The PDK used here is IHP SG13G2 with a modified .lib file: the timing, capacitance and power values were changed, while the .lef, .gds and wire RC files are unchanged. All results below are for the modified .lib, and differ from what the original PDK gives.

### config.mk
export PLATFORM = ihp-sg13g2
export DESIGN_NAME = key_events
export DESIGN_NICKNAME = d
export VERILOG_FILES = /design/src/rtl/key_events.sv
export SDC_FILE = /design/constraint.sdc
export NUM_CORES = 1
export LEC_CHECK = 0
export BUFFER_PORTS_ARGS = -buffer_cell sg13g2_buf_2
export CAP_MARGIN = 15
export CORE_UTILIZATION = 35
export CTS_CLUSTER_SIZE = 5
export DETAILED_ROUTE_END_ITERATION = 12
export GPL_TIMING_DRIVEN = 0
export LIB_FILES = /design/modified/sg13g2_stdcell_typ_1p20V_25C.lib
export PLACE_DENSITY_LB_ADDON = 0.08
export SYNTH_ARGS = -nofsm -noshare
export SYNTH_HDL_FRONTEND = slang
export SYNTH_SLANG_ARGS = --single-unit
### constraint.sdc
create_clock -name clk -period 1.42 [get_ports clk]
set_clock_uncertainty 0.2 [all_clocks]
set_input_delay 0.355 -clock clk [delete_from_list [all_inputs] [get_ports clk]]
set_output_delay 0.355 -clock clk [all_outputs]
set_load 0.05 [all_outputs]
### src/rtl/key_events.sv
// key_events: turns synchronised button levels into press/release/auto-repeat
// key events, queued in a first-word-fall-through FIFO with valid/ready output.
module key_events #(
    parameter int N             = 4,
    parameter int TICK_DIV      = 50000,
    parameter int REPEAT_DELAY  = 500,
    parameter int REPEAT_PERIOD = 100,
    parameter int FIFO_DEPTH    = 4
) (
    input  logic                          clk,
    input  logic                          reset,
    input  logic [N-1:0]                  btn,
    output logic                          ev_valid,
    output logic [7:0]                    ev_code,
    input  logic                          ev_ready,
    output logic [$clog2(FIFO_DEPTH):0]   ev_count,
    output logic                          overflow,
    input  logic                          ovf_clr
);
    localparam int AW   = $clog2(FIFO_DEPTH);
    localparam int CNTW = AW + 1;
    localparam int PW   = $clog2(TICK_DIV);
    localparam int IW   = N > 1 ? $clog2(N) : 1;
    localparam int RMAX = REPEAT_DELAY > REPEAT_PERIOD ? REPEAT_DELAY : REPEAT_PERIOD;
    localparam int CW   = $clog2(RMAX + 1);

    logic [N-1:0]    s1_q, bs_q, rep_q, rep_d;
    logic [PW-1:0]   pc_q;
    logic            r_act_q, r_act_d, r_pend_q, r_pend_d, ovf_q, ovf_d;
    logic [5:0]      r_key_q, r_key_d;
    logic [CW-1:0]   r_cnt_q, r_cnt_d;
    logic [7:0]      mem_q [FIFO_DEPTH];
    logic [AW-1:0]   rd_q, wr_q;
    logic [CNTW-1:0] cnt_q;
    logic            tick, pop, room, sel_v, sel_b, edge_push, rep_push, push;
    logic [IW-1:0]   sel_i;
    logic [7:0]      push_code;

    assign tick      = pc_q == PW'(TICK_DIV - 1);
    assign ev_valid  = cnt_q != '0;
    assign ev_code   = ev_valid ? mem_q[rd_q] : 8'h00;
    assign ev_count  = cnt_q;
    assign overflow  = ovf_q;
    assign pop       = ev_valid && ev_ready;
    assign room      = 32'(cnt_q) < FIFO_DEPTH || pop;
    assign sel_b     = bs_q[sel_i];
    assign edge_push = sel_v && room;
    assign rep_push  = !sel_v && r_pend_q && room;
    assign push      = edge_push || rep_push;
    assign push_code = sel_v ? {sel_b, 1'b0, 6'(sel_i)} : {2'b11, r_key_q};

    // Downward scan so the lowest differing index is the one left selected.
    always_comb begin
        sel_v = 1'b0;
        sel_i = '0;
        for (int i = N - 1; i >= 0; i--)
            if (bs_q[i] != rep_q[i]) begin
                sel_v = 1'b1;
                sel_i = IW'(i);
            end
    end

    always_comb begin
        rep_d    = rep_q;
        r_act_d  = r_act_q;
        r_key_d  = r_key_q;
        r_cnt_d  = r_cnt_q;
        r_pend_d = rep_push ? 1'b0 : r_pend_q;
        ovf_d    = ovf_q && !ovf_clr;
        if (edge_push)
            rep_d[sel_i] = sel_b;
        if (edge_push && sel_b) begin
            r_act_d  = 1'b1;
            r_key_d  = 6'(sel_i);
            r_cnt_d  = CW'(REPEAT_DELAY);
            r_pend_d = 1'b0;
        end else if (edge_push && 6'(sel_i) == r_key_q) begin
            r_act_d  = 1'b0;
            r_pend_d = 1'b0;
        end else if (tick && r_act_q) begin
            // A repeat still pending at expiry (and not leaving this cycle) is coalesced.
            r_cnt_d  = r_cnt_q == CW'(1) ? CW'(REPEAT_PERIOD) : r_cnt_q - 1'b1;
            r_pend_d = r_cnt_q == CW'(1) ? 1'b1 : r_pend_d;
            ovf_d    = ovf_d || (r_cnt_q == CW'(1) && r_pend_q && !rep_push);
        end
    end

    always_ff @(posedge clk or posedge reset) begin
        if (reset) begin
            s1_q     <= '0;
            bs_q     <= '0;
            rep_q    <= '0;
            pc_q     <= '0;
            r_act_q  <= 1'b0;
            r_key_q  <= '0;
            r_cnt_q  <= '0;
            r_pend_q <= 1'b0;
            ovf_q    <= 1'b0;
            rd_q     <= '0;
            wr_q     <= '0;
            cnt_q    <= '0;
            for (int i = 0; i < FIFO_DEPTH; i++)
                mem_q[i] <= '0;
        end else begin
            s1_q     <= btn;
            bs_q     <= s1_q;
            rep_q    <= rep_d;
            pc_q     <= tick ? '0 : pc_q + 1'b1;
            r_act_q  <= r_act_d;
            r_key_q  <= r_key_d;
            r_cnt_q  <= r_cnt_d;
            r_pend_q <= r_pend_d;
            ovf_q    <= ovf_d;
            if (push) begin
                mem_q[wr_q] <= push_code;
                wr_q        <= wr_q + 1'b1;
            end
            if (pop)
                rd_q <= rd_q + 1'b1;
            cnt_q <= cnt_q + CNTW'(push) - CNTW'(pop);
        end
    end
endmodule
### ihp-sg13g2_excerpts/config.mk
# Excerpt of ihp-sg13g2/config.mk
# A value set with ?= is a default, which the design's own settings replace.
export DONT_USE_CELLS += \
sg13g2_lgcp_1 \
sg13g2_sighold \
sg13g2_slgcp_1 \
sg13g2_dfrbp_2
export MIN_ROUTING_LAYER    ?= Metal2
export MAX_ROUTING_LAYER    ?= Metal5
### ihp-sg13g2_excerpts/tech.lef
# Excerpt of ihp-sg13g2/lef/sg13g2_tech.lef
LAYER Metal2
  TYPE ROUTING ;
  DIRECTION VERTICAL ;
  PITCH 0.48 ;
  WIDTH 0.20 ;
END Metal2
LAYER Metal3
  TYPE ROUTING ;
  DIRECTION HORIZONTAL ;
  PITCH 0.42 ;
  WIDTH 0.20 ;
END Metal3
LAYER Metal4
  TYPE ROUTING ;
  DIRECTION VERTICAL ;
  PITCH 0.48 ;
  WIDTH 0.20 ;
END Metal4
LAYER Metal5
  TYPE ROUTING ;
  DIRECTION HORIZONTAL ;
  PITCH 0.42 ;
  WIDTH 0.20 ;
END Metal5
# Excerpt of ihp-sg13g2/lef/sg13g2_stdcell.lef
SITE CoreSite
  CLASS CORE ;
  SIZE 0.48 BY 3.78 ;
END CoreSite
### ihp-sg13g2_excerpts/setRC.tcl
# Excerpt of ihp-sg13g2/setRC.tcl
# kohm/um and pF/um, for estimates until the routed wires are extracted.
set_layer_rc -layer Metal2 -resistance 2.53519E-03 -capacitance 1.69121E-04
set_layer_rc -layer Metal3 -resistance 1.54329E-03 -capacitance 1.82832E-04
set_layer_rc -layer Metal4 -resistance 6.31424E-04 -capacitance 1.66454E-04
set_layer_rc -layer Metal5 -resistance 6.84051E-04 -capacitance 8.57431E-05
set_wire_rc -signal -resistance 2.07259E-03 -capacitance 1.73072E-04
set_wire_rc -clock -resistance 2.48603E-03 -capacitance 1.44812E-04
### ihp-sg13g2_excerpts/modified/cells.lib
/* Modified .lib (not the original IHP SG13G2 values) */
/* Excerpt of the modified library that the flow read. It holds, for a selection of cell families,
   the type with the most total area after synthesis of run 1. Some cells of the worst setup path
   after synthesis of run 1 are included. Some of that path's arcs have their delay table, with only
   the index points near the path's slews and loads. Where several tables fit an arc's edges, the
   slowest sets its delay; tables that set no delay on this path are left out. The other tables are
   samples, cut to their first index points. Everything else is left out. */
/* /design/modified/sg13g2_stdcell_typ_1p20V_25C.lib (modified) */
library (sg13g2_stdcell_typ_1p20V_25C) {
  delay_model : table_lookup;
  capacitive_load_unit (1,pf);
  leakage_power_unit : "1pW";
  time_unit : "1ns";
  voltage_unit : "1V";
  input_threshold_pct_fall : 50;
  input_threshold_pct_rise : 50;
  nom_voltage : 1.2;
  output_threshold_pct_fall : 50;
  output_threshold_pct_rise : 50;
  slew_lower_threshold_pct_fall : 20;
  slew_lower_threshold_pct_rise : 20;
  slew_upper_threshold_pct_fall : 80;
  slew_upper_threshold_pct_rise : 80;
  power_lut_template (POWER_7x7ds1) {
    variable_1 : input_transition_time;
    variable_2 : total_output_net_capacitance;
  }
  lu_table_template (TIMING_DELAY_7x7ds1) {
    variable_1 : input_net_transition;
    variable_2 : total_output_net_capacitance;
  }
  power_lut_template (passive_POWER_7x1ds1) {
    variable_1 : input_transition_time;
  }
  cell (sg13g2_a21oi_1) {
    area : 9.072;
    cell_leakage_power : 152.254;
    pin (Y) {
      direction : "output";
      function : "!((A1*A2)+B1)";
      timing () {
        related_pin : "A1";
        timing_sense : negative_unate;
        timing_type : combinational;
        cell_rise (TIMING_DELAY_7x7ds1) {
          index_1 ("0.0186, 0.0966, 0.174");
          index_2 ("0.001, 0.0234, 0.039");
          values ( \
            "0.0356518, 0.135814, 0.204239", \
            "0.0552123, 0.160483, 0.22923", \
            "0.0659198, 0.181224, 0.250846" \
          );
        }
      }
    }
    pin (A1) {
      direction : "input";
      capacitance : 0.00259197;
    }
    pin (A2) {
      direction : "input";
      capacitance : 0.00262256;
    }
    pin (B1) {
      direction : "input";
      capacitance : 0.00247533;
    }
  }
  cell (sg13g2_and2_1) {
    area : 9.072;
    cell_leakage_power : 133.482;
    pin (X) {
      direction : "output";
      function : "(A*B)";
      timing () {
        related_pin : "A";
        timing_sense : positive_unate;
        timing_type : combinational;
        cell_rise (TIMING_DELAY_7x7ds1) {
          index_1 ("0.0186, 0.0966");
          index_2 ("0.001, 0.0234, 0.039");
          values ( \
            "0.0404415, 0.0824, 0.109059", \
            "0.0600772, 0.102629, 0.129242" \
          );
        }
      }
    }
    pin (A) {
      direction : "input";
      capacitance : 0.00259341;
    }
    pin (B) {
      direction : "input";
      capacitance : 0.00258684;
    }
  }
  cell (sg13g2_buf_1) {
    area : 7.2576;
    cell_leakage_power : 159.96;
    pin (X) {
      direction : "output";
      function : "A";
    }
    pin (A) {
      direction : "input";
      capacitance : 0.00210495;
    }
  }
  cell (sg13g2_buf_8) {
    area : 23.5872;
    pin (X) {
      direction : "output";
      function : "A";
      timing () {
        related_pin : "A";
        timing_sense : positive_unate;
        timing_type : combinational;
        cell_fall (TIMING_DELAY_7x7ds1) {
          index_1 ("0.0186, 0.0966");
          index_2 ("0.001, 0.1872, 0.312");
          values ( \
            "0.051063, 0.104153, 0.133085", \
            "0.0811604, 0.13523, 0.16421" \
          );
        }
      }
    }
    pin (A) {
      direction : "input";
      capacitance : 0.00796618;
    }
  }
  cell (sg13g2_dfrbpq_1) {
    area : 48.9888;
    cell_leakage_power : 495.201;
    pin (Q) {
      direction : "output";
      function : "IQ";
      timing () {
        related_pin : "CLK";
        timing_sense : non_unate;
        timing_type : rising_edge;
        cell_fall (TIMING_DELAY_7x7ds1) {
          index_1 ("0.0186, 0.0966, 0.174");
          index_2 ("0.001, 0.0234");
          values ( \
            "0.131142, 0.17775", \
            "0.16311, 0.209825", \
            "0.1846, 0.231291" \
          );
        }
      }
    }
    pin (CLK) {
      direction : "input";
      capacitance : 0.00229883;
      internal_power () {
        rise_power (passive_POWER_7x1ds1) {
          index_1 ("0.0186, 0.0966");
          values ( \
            "0.0138085, 0.0133256" \
          );
        }
      }
    }
    pin (D) {
      direction : "input";
      capacitance : 0.00117828;
    }
    pin (RESET_B) {
      direction : "input";
      capacitance : 0.00422193;
    }
    ff (IQ,IQN) {
      clear : "RESET_B'";
      clocked_on : "CLK";
      next_state : "D";
    }
  }
  cell (sg13g2_inv_1) {
    area : 5.4432;
    cell_leakage_power : 126.006;
    pin (Y) {
      direction : "output";
      function : "!(A)";
      timing () {
        related_pin : "A";
        timing_sense : negative_unate;
        timing_type : combinational;
        cell_rise (TIMING_DELAY_7x7ds1) {
          index_1 ("0.0186, 0.0966");
          index_2 ("0.001, 0.0234");
          values ( \
            "0.0156292, 0.0645216", \
            "0.0302734, 0.096808" \
          );
        }
      }
    }
    pin (A) {
      direction : "input";
      capacitance : 0.00243733;
    }
  }
  cell (sg13g2_mux2_1) {
    area : 18.144;
    cell_leakage_power : 416.313;
    pin (X) {
      direction : "output";
      function : "(!S*A0)+(S*A1)";
      internal_power () {
        related_pin : "S";
        rise_power (POWER_7x7ds1) {
          index_1 ("0.0186, 0.0966, 0.174");
          index_2 ("0.001, 0.0234");
          values ( \
            "0.0107106, 0.0111597", \
            "0.0106028, 0.0110291", \
            "0.010566, 0.0109088" \
          );
        }
      }
    }
    pin (A0) {
      direction : "input";
      capacitance : 0.00291958;
    }
    pin (A1) {
      direction : "input";
      capacitance : 0.00302884;
    }
    pin (S) {
      direction : "input";
      capacitance : 0.00530283;
    }
  }
  cell (sg13g2_mux2_2) {
    area : 19.9584;
    pin (X) {
      direction : "output";
      function : "(!S*A0)+(S*A1)";
      timing () {
        related_pin : "S";
        timing_sense : negative_unate;
        timing_type : combinational;
        when : "(A0 * !A1)";
        cell_fall (TIMING_DELAY_7x7ds1) {
          index_1 ("0.0186, 0.0966, 0.174");
          index_2 ("0.001, 0.0468, 0.078");
          values ( \
            "0.11837, 0.17653, 0.204677", \
            "0.143055, 0.201401, 0.229402", \
            "0.158822, 0.217024, 0.245149" \
          );
        }
      }
    }
    pin (A0) {
      direction : "input";
      capacitance : 0.00291068;
    }
    pin (A1) {
      direction : "input";
      capacitance : 0.00301903;
    }
    pin (S) {
      direction : "input";
      capacitance : 0.00529429;
    }
  }
  cell (sg13g2_nand2_2) {
    area : 10.8864;
    pin (Y) {
      direction : "output";
      function : "!(A*B)";
      timing () {
        related_pin : "B";
        timing_sense : negative_unate;
        timing_type : combinational;
        cell_rise (TIMING_DELAY_7x7ds1) {
          index_1 ("0.0186, 0.0966, 0.174");
          index_2 ("0.001, 0.0468, 0.078");
          values ( \
            "0.0162444, 0.0596143, 0.0882974", \
            "0.03219, 0.0881126, 0.117671", \
            "0.0403916, 0.11091, 0.143623" \
          );
        }
      }
    }
    pin (A) {
      direction : "input";
      capacitance : 0.00492063;
    }
    pin (B) {
      direction : "input";
      capacitance : 0.00502755;
    }
  }
  cell (sg13g2_nand4_1) {
    area : 10.8864;
    cell_leakage_power : 184.059;
    pin (Y) {
      direction : "output";
      function : "!(A*B*C*D)";
    }
    pin (A) {
      direction : "input";
      capacitance : 0.00252651;
    }
    pin (B) {
      direction : "input";
      capacitance : 0.0026491;
    }
    pin (C) {
      direction : "input";
      capacitance : 0.00266558;
    }
    pin (D) {
      direction : "input";
      capacitance : 0.00263942;
    }
  }
  cell (sg13g2_nor2_1) {
    area : 7.2576;
    cell_leakage_power : 92.8743;
    pin (Y) {
      direction : "output";
      function : "!(A+B)";
    }
    pin (A) {
      direction : "input";
      capacitance : 0.00282783;
    }
    pin (B) {
      direction : "input";
      capacitance : 0.00271473;
    }
  }
  cell (sg13g2_nor2b_2) {
    area : 12.7008;
    pin (Y) {
      direction : "output";
      function : "!(A+!B_N)";
      timing () {
        related_pin : "B_N";
        timing_sense : positive_unate;
        timing_type : combinational;
        cell_rise (TIMING_DELAY_7x7ds1) {
          index_1 ("0.174, 0.3294");
          index_2 ("0.001, 0.0468, 0.078");
          values ( \
            "0.126229, 0.247568, 0.32771", \
            "0.159217, 0.28198, 0.362156" \
          );
        }
      }
    }
    pin (A) {
      direction : "input";
      capacitance : 0.00527463;
    }
    pin (B_N) {
      direction : "input";
      capacitance : 0.00249284;
    }
  }
  cell (sg13g2_nor3_2) {
    area : 16.3296;
    pin (Y) {
      direction : "output";
      function : "!(A+B+C)";
      timing () {
        related_pin : "C";
        timing_sense : negative_unate;
        timing_type : combinational;
        cell_fall (TIMING_DELAY_7x7ds1) {
          index_1 ("0.0966, 0.174");
          index_2 ("0.001, 0.0468");
          values ( \
            "0.0386175, 0.1081", \
            "0.0484076, 0.139015" \
          );
        }
      }
    }
    pin (A) {
      direction : "input";
      capacitance : 0.00535651;
    }
    pin (B) {
      direction : "input";
      capacitance : 0.00534917;
    }
    pin (C) {
      direction : "input";
      capacitance : 0.00518182;
    }
  }
  cell (sg13g2_o21ai_1) {
    area : 9.072;
    cell_leakage_power : 151.968;
    pin (Y) {
      direction : "output";
      function : "!((A1+A2)*B1)";
      timing () {
        related_pin : "A1";
        timing_sense : negative_unate;
        timing_type : combinational;
        cell_rise (TIMING_DELAY_7x7ds1) {
          index_1 ("0.0186, 0.0966, 0.174");
          index_2 ("0.001, 0.0234");
          values ( \
            "0.0347576, 0.116286", \
            "0.0495811, 0.133137", \
            "0.0592197, 0.147558" \
          );
        }
      }
      internal_power () {
        related_pin : "B1";
        rise_power (POWER_7x7ds1) {
          index_1 ("0.0186, 0.0966");
          index_2 ("0.001, 0.0234");
          values ( \
            "0.00188149, 0.00245205", \
            "0.0017111, 0.00218983" \
          );
        }
      }
    }
    pin (A1) {
      direction : "input";
      capacitance : 0.00330412;
    }
    pin (A2) {
      direction : "input";
      capacitance : 0.00327379;
    }
    pin (B1) {
      direction : "input";
      capacitance : 0.00314544;
    }
  }
  cell (sg13g2_or2_1) {
    area : 9.072;
    cell_leakage_power : 203.364;
    pin (X) {
      direction : "output";
      function : "(A+B)";
      timing () {
        related_pin : "A";
        timing_sense : positive_unate;
        timing_type : combinational;
        cell_rise (TIMING_DELAY_7x7ds1) {
          index_1 ("0.0186, 0.0966");
          index_2 ("0.001, 0.0234");
          values ( \
            "0.0310017, 0.0672876", \
            "0.0514417, 0.0880154" \
          );
        }
      }
    }
    pin (A) {
      direction : "input";
      capacitance : 0.00209844;
    }
    pin (B) {
      direction : "input";
      capacitance : 0.00195255;
    }
  }
  cell (sg13g2_tielo) {
    area : 7.2576;
    cell_leakage_power : 74.6239;
    pin (L_LO) {
      direction : "output";
      function : "0";
    }
  }
  cell (sg13g2_xnor2_1) {
    area : 14.5152;
    cell_leakage_power : 373.953;
    pin (Y) {
      direction : "output";
      function : "!(A^B)";
    }
    pin (A) {
      direction : "input";
      capacitance : 0.00432878;
    }
    pin (B) {
      direction : "input";
      capacitance : 0.003918;
    }
  }
  cell (sg13g2_xor2_1) {
    area : 14.5152;
    pin (X) {
      direction : "output";
      function : "(A^B)";
      timing () {
        related_pin : "A";
        timing_sense : positive_unate;
        timing_type : combinational;
        when : "!B";
        cell_fall (TIMING_DELAY_7x7ds1) {
          index_1 ("0.0186, 0.0966");
          index_2 ("0.001, 0.0234, 0.039");
          values ( \
            "0.0815209, 0.138747, 0.171682", \
            "0.108421, 0.16659, 0.199689" \
          );
        }
      }
    }
    pin (A) {
      direction : "input";
      capacitance : 0.00442386;
    }
    pin (B) {
      direction : "input";
      capacitance : 0.00395442;
    }
  }
}
The following results are with the modified .lib, not the original.
Word level (Yosys, flattened, before mapping)
Cells that the tools add are included.
{"block": "totals", "regBits": 81, "inputBits": 8}
{"block": "classes", "addsub": 6, "n_lt_le_gt_ge": 6, "n_eq_ne": 8, "muxes": 36, "bitwise_logic": 2, "n_reduce_logical": 22}
{"cell": "$mux 8", "count": 5}
{"cell": "$mux 9", "count": 4}
{"cell": "$bwmux 32", "count": 1}
{"cell": "$add 16x1->16 const B", "count": 1}
{"cell": "$bmux 8 s2", "count": 1}
{"cell": "$demux 8 s2", "count": 1}
{"cell": "$eq 16x16->1 const B", "count": 1}
{"cell": "$mux 1", "count": 16}
{"cell": "$mux 16", "count": 1}
{"cell": "$logic_and 1x1->1", "count": 12}
{"cell": "$eq 9x1->1 const B", "count": 1}
{"cell": "$sub 9x1->9 const B", "count": 1}
{"cell": "$mux 2", "count": 4}
{"cell": "$ge 3x3->1 const B", "count": 2}
{"cell": "$not 2->3", "count": 2}
{"cell": "$add 2x1->2 const B", "count": 2}
{"cell": "$bwmux 4", "count": 1}
{"cell": "$ne 1x1->1", "count": 4}
{"cell": "$reduce_bool 2->1", "count": 2}
{"cell": "$add 3x1->3", "count": 1}
{"cell": "$logic_not 1->1", "count": 3}
{"cell": "$logic_or 1x1->1", "count": 3}
{"cell": "$lt 2x3->1 const B", "count": 1}
{"cell": "$lt 3x1->1 const B", "count": 1}
{"cell": "9 further kinds", "count": 9}

Longest topological paths before layout
Gate-level depths: netlist of run 1.
{"block": "logic_depth", "ltp_word": 14, "mapped_depth": 8}

Least setup slack after synthesis of run 1
No wires, ideal clock.
{"block": "synth_timing", "kind": "reg-to-reg", "startpoint": "register bs_q[0]", "endpoint": "register mem_q[14] (netlist name)", "setup_time_ns": 0.102, "arrival_time_ns": 1.029, "required_time_ns": 1.118, "path_slack_ns": 0.089, "stages_incl_launch_ff": 8, "path_buffers": 1, "period_less_slack_ns": 1.331, "cell_sequence": "dfrbpq_1 buf_8 xor2_1 nor4_2 nor2b_2 nor3_2 nand2_2 mux2_2"}
{"block": "synth_between", "elab_chain_len": 6}
{"item": "start: declaration", "line": "27", "text": "logic [N-1:0] s1_q, bs_q, rep_q, rep_d;"}
{"item": "start signal: assignment", "line": "106", "text": "bs_q <= s1_q;"}
{"item": "$ne 1x1->1 *", "line": "57", "text": "if (bs_q[i] != rep_q[i]) begin"}
{"item": "$mux 1 *", "line": "57"}
{"item": "$logic_not 1->1", "line": "48", "text": "assign rep_push = !sel_v && r_pend_q && room;"}
{"item": "$logic_and 1x1->1 (2 in a row)", "line": "48"}
{"item": "$logic_or 1x1->1", "line": "49", "text": "assign push = edge_push || rep_push;"}
{"item": "end signal: indexed assignment", "line": "115", "text": "mem_q[wr_q] <= push_code;"}
{"item": "end: declaration", "line": "32", "text": "logic [7:0] mem_q [FIFO_DEPTH];"}
Every way passes the cells marked *; elsewhere a longest branch is shown, timed or not.
A chain may end at the register's enable or synchronous reset.

Final worst setup path of run 1
{"block": "layout_timing", "startpoint": "register rd_q[0]", "endpoint": "output port ev_code[0]"}
{"block": "layout_between", "elab_chain_len": 5}
{"item": "start: declaration", "line": "33", "text": "logic [AW-1:0] rd_q, wr_q;"}
{"item": "start signal: assignment", "line": "119", "text": "rd_q <= rd_q + 1'b1;"}
{"item": "$not 2->3 (not written as such)", "line": "41", "text": "assign ev_code = ev_valid ? mem_q[rd_q] : 8'h00;"}
{"item": "$bmux 8 s2", "line": "41"}
{"item": "$mux 8 (not written as such) (2 in a row)", "line": "41"}
{"item": "$mux 8", "line": "41"}
{"item": "end: declaration", "line": "14", "text": "output logic [7:0] ev_code,"}
No other way between the ends. The select of a mux whose other input is x is not followed.

Use of the excerpt's cells after synthesis of run 1
{"cell_type": "dfrbpq_1", "count": 65, "total_area_um2": 3184.3}
{"cell_type": "mux2_1", "count": 16, "total_area_um2": 290.3}
{"cell_type": "o21ai_1", "count": 23, "total_area_um2": 208.7}
{"cell_type": "xnor2_1", "count": 14, "total_area_um2": 203.2}
{"cell_type": "nor2_1", "count": 27, "total_area_um2": 196.0}
{"cell_type": "nand4_1", "count": 12, "total_area_um2": 130.6}
{"cell_type": "a21oi_1", "count": 13, "total_area_um2": 117.9}
{"cell_type": "and2_1", "count": 13, "total_area_um2": 117.9}
{"cell_type": "xor2_1", "count": 8, "total_area_um2": 116.1}
{"cell_type": "mux2_2", "count": 5, "total_area_um2": 99.8}
{"cell_type": "buf_1", "count": 11, "total_area_um2": 79.8}
{"cell_type": "inv_1", "count": 14, "total_area_um2": 76.2}
{"cell_type": "buf_8", "count": 2, "total_area_um2": 47.2}
{"cell_type": "or2_1", "count": 3, "total_area_um2": 27.2}
{"cell_type": "nor3_2", "count": 1, "total_area_um2": 16.3}
{"cell_type": "nor2b_2", "count": 1, "total_area_um2": 12.7}
{"cell_type": "nand2_2", "count": 1, "total_area_um2": 10.9}
{"cell_type": "tielo", "count": 1, "total_area_um2": 7.3}
{"cell_type": "other types (20)", "count": 94, "total_area_um2": 1095.9}
{"cell_type": "all cells", "count": 324, "total_area_um2": 6038.3}

Slew, load and delay along the worst setup path after synthesis of run 1
No wires, ideal clock.
{"block": "synth_path_start", "kind": "reg-to-reg", "launch_clock_arrival_ns": 0.0000}
{"cell_type": "dfrbpq_1", "arc": "CLK -> Q", "edges": "rise -> fall", "input_slew_ns": 0.0000, "output_load_pF": 0.0078, "cell_delay_ns": 0.1377}
{"cell_type": "buf_8", "arc": "A -> X", "edges": "fall -> fall", "input_slew_ns": 0.0290, "output_load_pF": 0.0238, "cell_delay_ns": 0.0616}
{"cell_type": "xor2_1", "arc": "A -> X", "edges": "fall -> fall", "input_slew_ns": 0.0201, "output_load_pF": 0.0159, "cell_delay_ns": 0.1200}
{"cell_type": "nor4_2", "arc": "A -> Y", "edges": "fall -> rise", "input_slew_ns": 0.1017, "output_load_pF": 0.0302, "cell_delay_ns": 0.2789}
{"cell_type": "nor2b_2", "arc": "B_N -> Y", "edges": "rise -> rise", "input_slew_ns": 0.2780, "output_load_pF": 0.0230, "cell_delay_ns": 0.2071}
{"cell_type": "nor3_2", "arc": "C -> Y", "edges": "rise -> fall", "input_slew_ns": 0.1020, "output_load_pF": 0.0116, "cell_delay_ns": 0.0558}
{"cell_type": "nand2_2", "arc": "B -> Y", "edges": "fall -> rise", "input_slew_ns": 0.0446, "output_load_pF": 0.0214, "cell_delay_ns": 0.0427}
{"cell_type": "mux2_2", "arc": "S -> X", "edges": "rise -> fall", "input_slew_ns": 0.0399, "output_load_pF": 0.0012, "cell_delay_ns": 0.1254}
{"block": "synth_path_end", "arrival_time_ns": 1.0291, "required_time_ns": 1.1182, "path_slack_ns": 0.0890}

The following results are with the modified .lib, not the original.
==> impl_metrics.py, run 1 <==
metrics = {
    "floorplan": {
        "die_width_um": 166,
        "core_mm2": 0.0168,
        "start_util_pct": 35.9,
        "floorplan.die_area_mm2": 0.0277,
        "chipHeight_um": 166,
        "nWellTaps": 0,
        "row_count": 34,
        "boundaryPins": 21,
    },
    "detailed_routing": {
        "dr_wl_metal3_mm": 4.98,
        "post_drt_via_cell_ratio": 6.09,
        "detail_route.iter0.violations": 99,
        "highest-signal-layer": "Metal4",
        "drt_pass1_iterations": 4,
        "drt-total-wl_mm": 10.4,
        "total_number_of_vias": 2546,
        "number_of_nets_still_failing_antenna_checks_after_routing": 0,
        "total_length_of_routed_metal4_wires_um": 102,
        "wl_metal2_mm": 5.35,
        "routedWlPerCell_um": 25.0,
        "drcViolationCount": 0,
    },
    "cts": {
        "worst_skew_pair.late_latency_ps": 250,
        "clock_tree_from_tritoncts": "done",
        "clkSinkCount": 65,
        "cts.reportedPaths.clkPinSlew_ps": 20,
        "cts_root_buf": "sg13g2_buf_4",
        "cts_made_buffers": 17,
        "clk_path_buf_depth": 2,
        "cts-htree-levels": 4,
    },
    "timing": {
        "fanout_violations": 1,
        "final.setup.tns_ps": 0,
        "worst-slew-pin-transition_ps": 313,
        "timing.final.max_slew_violations": 0,
        "final-setup-viol-count": 0,
        "hold_violations": 0,
        "min_period_ps": 1360,
        "achievable-frequency_ghz": 0.737,
        "layout_worst_path_cycle_share_pct": 95.6,
        "slew_headroom_pct": 87.5,
    },
    "cells_and_area": {
        "fin_area_mm2": 0.00718,
        "drive_above_1_share_pct": 19.1,
        "area_delta_synth_final_pct": 18.8,
        "multiInputGateArea_mm2": 0.00265,
        "antenna-diode-count": 0,
        "nNetsFinal": 413,
        "fin_cells": 418,
        "seqCellArea_mm2": 0.00319,
        "num-fill-cells": 1029,
    },
    "logic_synthesis": {
        "yosys_warnings": 1,
        "netlist_top_cells_area": "sg13g2_dfrbpq_1 (53%), sg13g2_mux2_1 (4.8%), sg13g2_o21ai_1 (3.5%)",
        "register_bit_count_reported_by_yosys": 65,
        "yosysSeqAreaShare_pct": 52.7,
        "synth_ff_type": "sg13g2_dfrbpq_1",
        "synth_top_cells_by_count": "sg13g2_dfrbpq_1 (65), sg13g2_nor2_1 (27), sg13g2_o21ai_1 (23)",
        "syn_inst": 324,
        "synth_cell_type_count": 38,
        "netlist_area_mm2": 0.00604,
        "avgSynthCellArea_um2": 18.6,
        "synth_largest_area_cell": "sg13g2_dfrbpq_1",
        "synth_top_area_share_pct": 52.7,
        "synth_most_common_cell": "sg13g2_dfrbpq_1",
    },
    "critical_path": {
        "cp-start-kind": "register",
        "worst-endpoint-arrival_ps": 800,
        "setup.worst_path.class": "reg2out",
        "worstSetupEndpointType": "output pin",
        "cp_max_fo": 6,
        "r2r_cells": 8,
        "cp.required_ps": 870,
    },
    "outcome": {
        "status": "finished, violations left",
        "failed_checks": "max-fanout violations",
    },
    "grt": {
        "grt_pass1_wl_mm": 16.9,
        "grt_remaining_overflow": 0,
        "global_route.usage.total_pct": 5.38,
        "grt_pass1_vias": 2697,
        "maximum_number_of_pins_on_one_net_before_global_route_repair": 17,
        "initial_antenna_violation_count": 0,
    },
    "placed_design": {
        "postPlaceCellArea_mm2": 0.00632,
        "detailedPlacementHpwl_mm": 7.36,
        "numPlacedInstances": 359,
        "gpl.final_weighted_congestion": 0.461,
        "port-buffer-count": 16,
    },
    "hold_path": {
        "number_of_cells_on_the_worst_hold_path": 2,
        "min-delay-path-class": "reg2reg",
    },
    "pwr": {
        "total_leakage_power_nw": 831,
        "power_per_cell_area_mw_per_mm2": 984,
        "vdd.ir_drop.worst_uv": 10600,
    },
    "flow_run": {
        "maxCapViolations": 0,
    },
}
## registers in the layout, indices dropped and copies added (netlist names)
register,flops
bs_q,4
ev_count,3
mem_q,16
overflow,1
pc_q,16
r_act_q,1
r_cnt_q,9
r_key_q,2
r_pend_q,1
rd_q,2
rep_q,4
s1_q,4
wr_q,2
## stage by stage
| stage | total power, mW | hold slack (ps) | worst slack (ps) | utilization (%) |
|---|---|---|---|---|
| after floorplan | 5.21 | -45.3 | 89.0 | - |
| after global placement | 5.60 | -44.9 | -233 | 36.9 |
| after detailed placement | 5.62 | -44.7 | -298 | 37.5 |
| after CTS | 7.02 | 21.9 | 13.9 | 41.6 |
| after global routing | 7.38 | 17.0 | -23.2 | 42.6 |
| final | 7.06 | 20.0 | 62.4 | 42.6 |
## critical path: stages, from the launching register on
cell and delay [ps]:
sg13g2_dfrbpq_2 220, sg13g2_mux4_1 180, sg13g2_and2_1 40, sg13g2_buf_2 100
## path summary, 6_finish.rpt
path	endpoint	slack, ps	from
setup / recovery	ev_code[0]	60	rd_q[0]$_DFFE_PP0P_
hold / removal	mem_q[7]$_DFFE_PP0P_	20	mem_q[7]$_DFFE_PP0P_
setup reg to reg	mem_q[14]$_DFFE_PP0P_	80	rep_q[3]$_DFFE_PP0P_
hold reg to reg	mem_q[7]$_DFFE_PP0P_	20	mem_q[7]$_DFFE_PP0P_
max in group asynchronous	mem_q[25]$_DFFE_PP0P_	380	reset
min in group asynchronous	pc_q[8]$_DFF_PP0_	210	reset
## per-layer routing
layer	up-vias	GRT usage, %
Metal3	21	9.27
Metal4	0	0
Metal1	1365	-
Metal5	-	0
Metal2	1160	12.6
## cell type report
cell class	instances	area share, %
sequential	65	44.5
clock buffer	32	7.36
timing repair buffer	60	7.96
buffer	13	1.80
inverter	14	1.11
tie	4	0.405
multi-input combinational	230	36.9
## power breakdown
group	switching [mW]	internal (mW)
clock network	0.515	0.834
registers	0.207	3.70
logic	0.904	0.896
## repair_timing
| action | in CTS | in global routing |
|---|---|---|
| setup buffers | 2 | 18 |
| endpoints found under the hold margin | 8 | 0 |
| setup endpoints to repair | 34 | 31 |
| resized for setup | 5 | 12 |
| hold buffers | 8 | 0 |
| pin swaps | 2 | 5 |
## layout by cell type (no fill, tap or decap), drive strengths merged, types with 8 or more instances in the layout
cell	count
nor3	8
inv	14
and2	13
nor2b	9
o21ai	23
dfrbpq	65
buf	97
nor2	27
mux2	21
nand4	12
nand2b	11
a21oi	13
xnor2	14
nand3	14
xor2	8
nand2	18
dlygate4sd3	8
## logic make-up (layout without fill, tap and decap cells)
family	count (synthesis)	count (layout)	share of synthesized area (%)
simple gates	135	135	21.3
compound gates	48	48	8.08
xor+xnor	22	22	5.29
mux	25	25	8.98
flops	65	65	52.7
other cells	1	4	0.120
buf+inv	28	119	3.52
(Power assumes the default switching activity.)
==> inputs of run 2 (changes only) <==
Settings changed: RECOVER_POWER from default to 25, SETUP_SLACK_MARGIN from default to 0.02.
The following results are with the modified .lib, not the original.
==> run 2 against run 1 <==
Combinational power up 4%. Wire length up 1.5%. Die area unchanged. The run still ends with max-fanout violations unresolved. Critical path depth unchanged. Via count about the same. Global-route usage up 0.053 points. Highest routed layer unchanged. Sequential share of layout area down 0.28 points. Worst hold slack worse by 0.53 ps. Sequential power about the same. Non-clock buffer count down 3. Critical endpoint is now ev_code[1]. Largest power group unchanged. Setup slack better by 13 ps. First-iteration DRC count up 35%.
==> impl_metrics.py, run 2 (synthesis results as in run 1) <==
metrics = {
    "detailed_routing": {
        "dr_wl_metal3_mm": 4.99,
        "drcViolationCount": 0,
        "routedWlPerCell_um": 25.5,
        "post_drt_via_cell_ratio": 6.13,
        "wl_metal2_mm": 5.51,
        "drt-total-wl_mm": 10.6,
        "drt_pass1_iterations": 4,
        "detail_route.iter0.violations": 134,
        "number_of_nets_still_failing_antenna_checks_after_routing": 0,
        "total_number_of_vias": 2545,
        "total_length_of_routed_metal4_wires_um": 102,
    },
    "timing": {
        "worst-slew-pin-transition_ps": 313,
        "finalWorstSetupSlack_ps": 75.7,
        "rsz0062_at_grt": "true",
        "slew_headroom_pct": 87.5,
        "fanout_violations": 1,
        "timing.final.max_slew_violations": 0,
        "achievable-frequency_ghz": 0.744,
        "min_period_ps": 1340,
        "layout_worst_path_cycle_share_pct": 94.7,
        "hold_violations": 0,
        "final-setup-viol-count": 0,
    },
    "placed_design": {
        "gpl.final_weighted_congestion": 0.461,
        "detailedPlacementHpwl_mm": 7.36,
        "placement.setup.worst_slack_ps": -298,
        "postPlaceCellArea_mm2": 0.00632,
        "port-buffer-count": 16,
    },
    "pwr": {
        "vdd.ir_drop.worst_uv": 7590,
        "total_leakage_power_nw": 829,
        "power_per_cell_area_mw_per_mm2": 988,
    },
    "floorplan": {
        "chipHeight_um": 166,
        "start_util_pct": 35.9,
        "nWellTaps": 0,
        "row_count": 34,
        "die_width_um": 166,
        "boundaryPins": 21,
        "floorplan.die_area_mm2": 0.0277,
        "core_mm2": 0.0168,
    },
    "grt": {
        "grt_pass1_vias": 2728,
        "initial_antenna_violation_count": 0,
        "grt.metal3_usage_pct": 9.32,
        "global_route.usage.total_pct": 5.43,
        "grt_use_metal2_pct": 12.8,
        "grt_pass1_wl_mm": 17.1,
        "grt_remaining_overflow": 0,
        "top_usage_layer": "Metal2",
        "maximum_number_of_pins_on_one_net_before_global_route_repair": 17,
        "globalRoutemetal4Util_pct": 0,
    },
    "critical_path": {
        "worst-endpoint-arrival_ps": 790,
        "cp.required_ps": 870,
        "setup.reg_to_reg.worst_slack_ps": 90,
        "worstSetupEndpointType": "output pin",
        "timing.critical_path.slowest_stage_cell": "sg13g2_dfrbpq_2",
        "launch_point_of_the_critical_path": "rd_q[0]$_DFFE_PP0P_",
        "cp_slowest_stage_delay_ps": 220,
        "path_cells": "mux4_1 -> and2_1 -> buf_4",
        "setup.worst_path.class": "reg2out",
        "cp-start-kind": "register",
        "cp_max_fo": 6,
        "rr_startpoint": "bs_q[2]$_DFF_PP0_",
    },
    "cells_and_area": {
        "drive_above_1_share_pct": 19.8,
        "num-fill-cells": 1032,
        "antenna-diode-count": 0,
        "largestRegisters": "mem_q (16), pc_q (16), r_cnt_q (9)",
        "nNetsFinal": 410,
        "fin_area_mm2": 0.00722,
        "final_common_cell": "sg13g2_dfrbpq_1",
        "area_delta_synth_final_pct": 19.5,
        "most-common-layout-cells": "sg13g2_dfrbpq_1 (62), sg13g2_buf_1 (35), sg13g2_buf_2 (32)",
    },
    "cts": {
        "cts_root_buf": "sg13g2_buf_4",
        "cts_made_buffers": 17,
        "cts-htree-levels": 4,
        "clkSinkCount": 65,
        "clk_path_buf_depth": 2,
        "clock_tree_from_tritoncts": "done",
        "worst_skew_pair.late_latency_ps": 250,
        "cts.reportedPaths.clkPinSlew_ps": 20,
    },
    "flow_run": {
        "maxCapViolations": 0,
    },
    "outcome": {
        "failed_checks": "max-fanout violations",
        "status": "finished, violations left",
    },
    "hold_path": {
        "hold_wc_startpoint": "mem_q[7]$_DFFE_PP0P_",
        "min-delay-path-class": "reg2reg",
    },
}
run 2: worst paths after layout:
| kind | to | depth (start not counted) |
|---|---|---|
| max | ev_code[1] | 3 |
| min | mem_q[7]$_DFFE_PP0P_ | 2 |
| max reg2reg | r_cnt_q[5]$_DFFE_PP0P_ | 7 |
| min reg2reg | mem_q[7]$_DFFE_PP0P_ | 2 |
| max in group asynchronous | mem_q[25]$_DFFE_PP0P_ | 5 |
| min in group asynchronous | pc_q[9]$_DFF_PP0_ | 3 |
run 2: timing repair:
action	4_1_cts	5_1_grt
endpoints found under the hold margin	8	0
setup endpoints to repair	37	33
pin swaps	5	3
resized for setup	5	18
hold buffers	8	0
setup buffers	8	11
run 2: per-stage QoR:
step / hold slack, ps / cells / power [mW] / setup TNS [ps] / utilization [%]
after floorplan: -45.3 / 327 / 5.21 / 0 / -
after global placement: -44.9 / 343 / 5.60 / -4210 / 36.9
after detailed placement: -44.7 / 359 / 5.62 / -3830 / 37.5
after CTS: 21.9 / 406 / 7.04 / 0 / 41.8
after global routing: 17.0 / 415 / 7.45 / -3.69 / 42.9
final: 19.4 / 415 / 7.13 / 0 / 42.9
run 2: power breakdown:
group | switching [mW] | internal (mW)
registers | 0.209 | 3.70
logic | 0.927 | 0.942
clock network | 0.516 | 0.834
run 2: metal layers:
| metal | part of all wire, % | up-vias |
|---|---|---|
| Metal5 | 0 | - |
| Metal4 | 0.96 | 0 |
| Metal2 | 52 | 1157 |
| Metal3 | 47 | 28 |
| Metal1 | - | 1360 |
run 2: cell type report:
type	instances	area [um2]	area share, %
Inverter	14	78.0	1.08
Multi-Input combinational cell	230	2670	37.0
Timing Repair Buffer	59	606	8.40
Clock buffer	32	528	7.32
Tie cell	4	29.0	0.402
Sequential cell	65	3190	44.2
Buffer	11	114	1.58
run 2: critical path, delay by kind of cell, from the launching register on:
family | cells | cell delay [ps]
and+or+nand+nor | 1 | 50
DFF | 1 | 220
buffers and inverters | 1 | 80
muxes | 1 | 190
==> inputs of run 3 (changes only) <==
Settings changed: RECOVER_POWER 25 to default.
The following results are with the modified .lib, not the original.
==> run 3 against run 2 <==
The run still ends with max-fanout violations unresolved. Flip-flop and latch count is the same. Utilization barely moved. Combinational power about the same. Register-to-register slack hardly changed. First-iteration DRC count unchanged. Final area about the same.
==> impl_metrics.py, run 3 (synthesis results as in run 1) <==
metrics = {
    "grt": {
        "maximum_number_of_pins_on_one_net_before_global_route_repair": 17,
        "grt_pass1_vias": 2728,
        "initial_antenna_violation_count": 0,
        "grt_pass1_wl_mm": 17.1,
        "grt_remaining_overflow": 0,
        "global_route.usage.total_pct": 5.43,
    },
    "cells_and_area": {
        "final_common_cell": "sg13g2_dfrbpq_1",
        "most-common-layout-cells": "sg13g2_dfrbpq_1 (62), sg13g2_buf_1 (35), sg13g2_buf_2 (32)",
        "final_core_util_pct": 42.9,
        "largestRegisters": "mem_q (16), pc_q (16), r_cnt_q (9)",
        "drive_above_1_share_pct": 20.0,
        "multiInputGateArea_mm2": 0.00267,
        "num-fill-cells": 1031,
        "antenna-diode-count": 0,
        "fin_cells": 415,
        "nNetsFinal": 410,
        "area_delta_synth_final_pct": 19.6,
        "seqCellArea_mm2": 0.00319,
    },
    "cts": {
        "cts_made_buffers": 17,
        "worst_skew_pair.late_latency_ps": 250,
        "cts.reportedPaths.clkPinSlew_ps": 20,
        "clk_path_buf_depth": 2,
        "clock_tree_from_tritoncts": "done",
        "clkSinkCount": 65,
        "cts_root_buf": "sg13g2_buf_4",
        "cts-htree-levels": 4,
    },
    "detailed_routing": {
        "drcViolationCount": 0,
        "post_drt_via_cell_ratio": 6.14,
        "drt_pass1_iterations": 4,
        "detail_route.iter0.violations": 134,
        "number_of_nets_still_failing_antenna_checks_after_routing": 0,
        "drt-total-wl_mm": 10.6,
        "routedWlPerCell_um": 25.5,
        "total_number_of_vias": 2548,
    },
    "pwr": {
        "p_switching_mw": 1.65,
        "power.share.switching_pct": 23.2,
        "total_leakage_power_nw": 829,
        "power.share.combinational_pct": 26.2,
        "cell_internal_pwr_mw": 5.48,
        "pwr-share-seq_pct": 54.8,
        "vdd.ir_drop.worst_uv": 7580,
        "power_per_cell_area_mw_per_mm2": 988,
        "p_clk_share_pct": 18.9,
    },
    "hold_path": {
        "worst_hold_path.endpoint": "mem_q[7]$_DFFE_PP0P_",
        "number_of_cells_on_the_worst_hold_path": 2,
        "min-delay-path-class": "reg2reg",
        "hold_wc_startpoint": "mem_q[7]$_DFFE_PP0P_",
    },
    "timing": {
        "fanout_violations": 1,
        "fin_worst_hold_slack_ps": 20.1,
        "slew_headroom_pct": 87.5,
        "achievable-frequency_ghz": 0.744,
        "rsz0062_at_grt": "true",
        "min_period_ps": 1340,
        "hold_violations": 0,
        "layout_worst_path_cycle_share_pct": 94.7,
        "timing.final.max_slew_violations": 0,
        "final-setup-viol-count": 0,
        "worst-slew-pin-transition_ps": 313,
    },
    "critical_path": {
        "cp_slowest_stage_delay_ps": 220,
        "cp.required_ps": 870,
        "setup.reg_to_reg.worst_slack_ps": 90,
        "setup.worst_path.class": "reg2out",
        "worst-endpoint-arrival_ps": 790,
        "timing.critical_path.slowest_stage_cell": "sg13g2_dfrbpq_2",
        "cp-start-kind": "register",
        "destination_of_the_worst_register_to_register_timing_path": "r_cnt_q[5]$_DFFE_PP0P_",
        "top_cell_family_by_delay_on_the_critical_path": "flip-flops",
        "timing.critical_path.depth": 3,
        "worstSetupEndpointType": "output pin",
        "r2r_cells": 7,
        "rr_startpoint": "bs_q[2]$_DFF_PP0_",
        "path_cells": "mux4_1 -> and2_1 -> buf_4",
        "cp.buffers_inverters": 1,
        "cp_max_fo": 6,
    },
    "floorplan": {
        "boundaryPins": 21,
        "nWellTaps": 0,
        "die_width_um": 166,
        "floorplan.die_area_mm2": 0.0277,
        "chipHeight_um": 166,
        "start_util_pct": 35.9,
        "row_count": 34,
        "core_mm2": 0.0168,
    },
    "placed_design": {
        "port-buffer-count": 16,
        "numPlacedInstances": 359,
        "gpl.final_weighted_congestion": 0.461,
        "detailedPlacementHpwl_mm": 7.36,
    },
    "outcome": {
        "status": "finished, violations left",
        "failed_checks": "max-fanout violations",
    },
    "flow_run": {
        "maxCapViolations": 0,
    },
}
==> run 3: cell count changes in the layout (fill, tap and decap cells not counted) <==
cell	change
sg13g2_inv_1	-1
sg13g2_inv_2	+1
==> run 3: worst max-delay path by stage <==
stage / slack (ps) / end / startpoint
2_1_floorplan: 90 / mem_q[14]$_DFFE_PP0P_ / bs_q[0]$_DFF_PP0_
3_3_place_gp: -230 / r_pend_q$_DFF_PP0_ / ev_ready
3_5_place_dp: -300 / r_cnt_q[6]$_DFFE_PP0P_ / ev_ready
4_1_cts: 30 / ev_code[1] / rd_q[0]$_DFFE_PP0P_
5_1_grt: -4 / mem_q[14]$_DFFE_PP0P_ / bs_q[3]$_DFF_PP0_
6_report: 80 / ev_code[1] / rd_q[0]$_DFFE_PP0P_
==> run 3: final cells by class <==
cell class / count / area share (%)
buffer: 11 / 1.58
clock buffer: 32 / 7.31
inverter: 14 / 1.11
multi-input combinational: 230 / 37.0
sequential: 65 / 44.2
tie: 4 / 0.402
timing repair buffer: 59 / 8.39
==> run 3: stage by stage <==
stage / cell area, um2 / setup WS, ps / power (mW) / setup TNS (ps)
2_1_floorplan: 6060 / 89.0 / 5.21 / 0
3_3_place_gp: 6210 / -233 / 5.60 / -4210
3_5_place_dp: 6320 / -298 / 5.62 / -3830
4_1_cts: 7050 / 26.0 / 7.04 / 0
5_1_grt: 7220 / -3.69 / 7.45 / -3.69
6_report: 7220 / 75.8 / 7.13 / 0
==> run 3: power by group through the flow <==
| stage | clock network (mW) | registers, mW | logic [mW] |
|---|---|---|---|
| finish | 1.35 | 3.91 | 1.87 |
| global route | 1.47 | 3.95 | 2.03 |
| CTS | 1.38 | 3.91 | 1.75 |
| detailed placement | 0 | 3.90 | 1.72 |
| global placement | 0 | 3.89 | 1.70 |
| floorplan | 0 | 3.90 | 1.31 |
==> run 3: layer usage <==
metal / track usage, % / wire, um / vias to the layer above
Metal1: - / - / 1360
Metal2: 12.8 / 5510 / 1158
Metal3: 9.32 / 4990 / 30
Metal4: 0 / 104 / 0
Metal5: 0 / 0 / -
==> run 3: repair_timing <==
action	in CTS	in global routing
pin swaps	5	3
setup endpoints to repair	37	33
hold buffers	8	0
endpoints found under the hold margin	8	0
setup buffers	8	11
gates resized for setup	5	18
==> run 3: tightest hold or removal path, delay by kind of cell (launching register included) <==
family,cells,cell delay [ps]
DFF,1,150
and+or+nand+nor,1,30
AOI/OAI and AO/OA,1,20
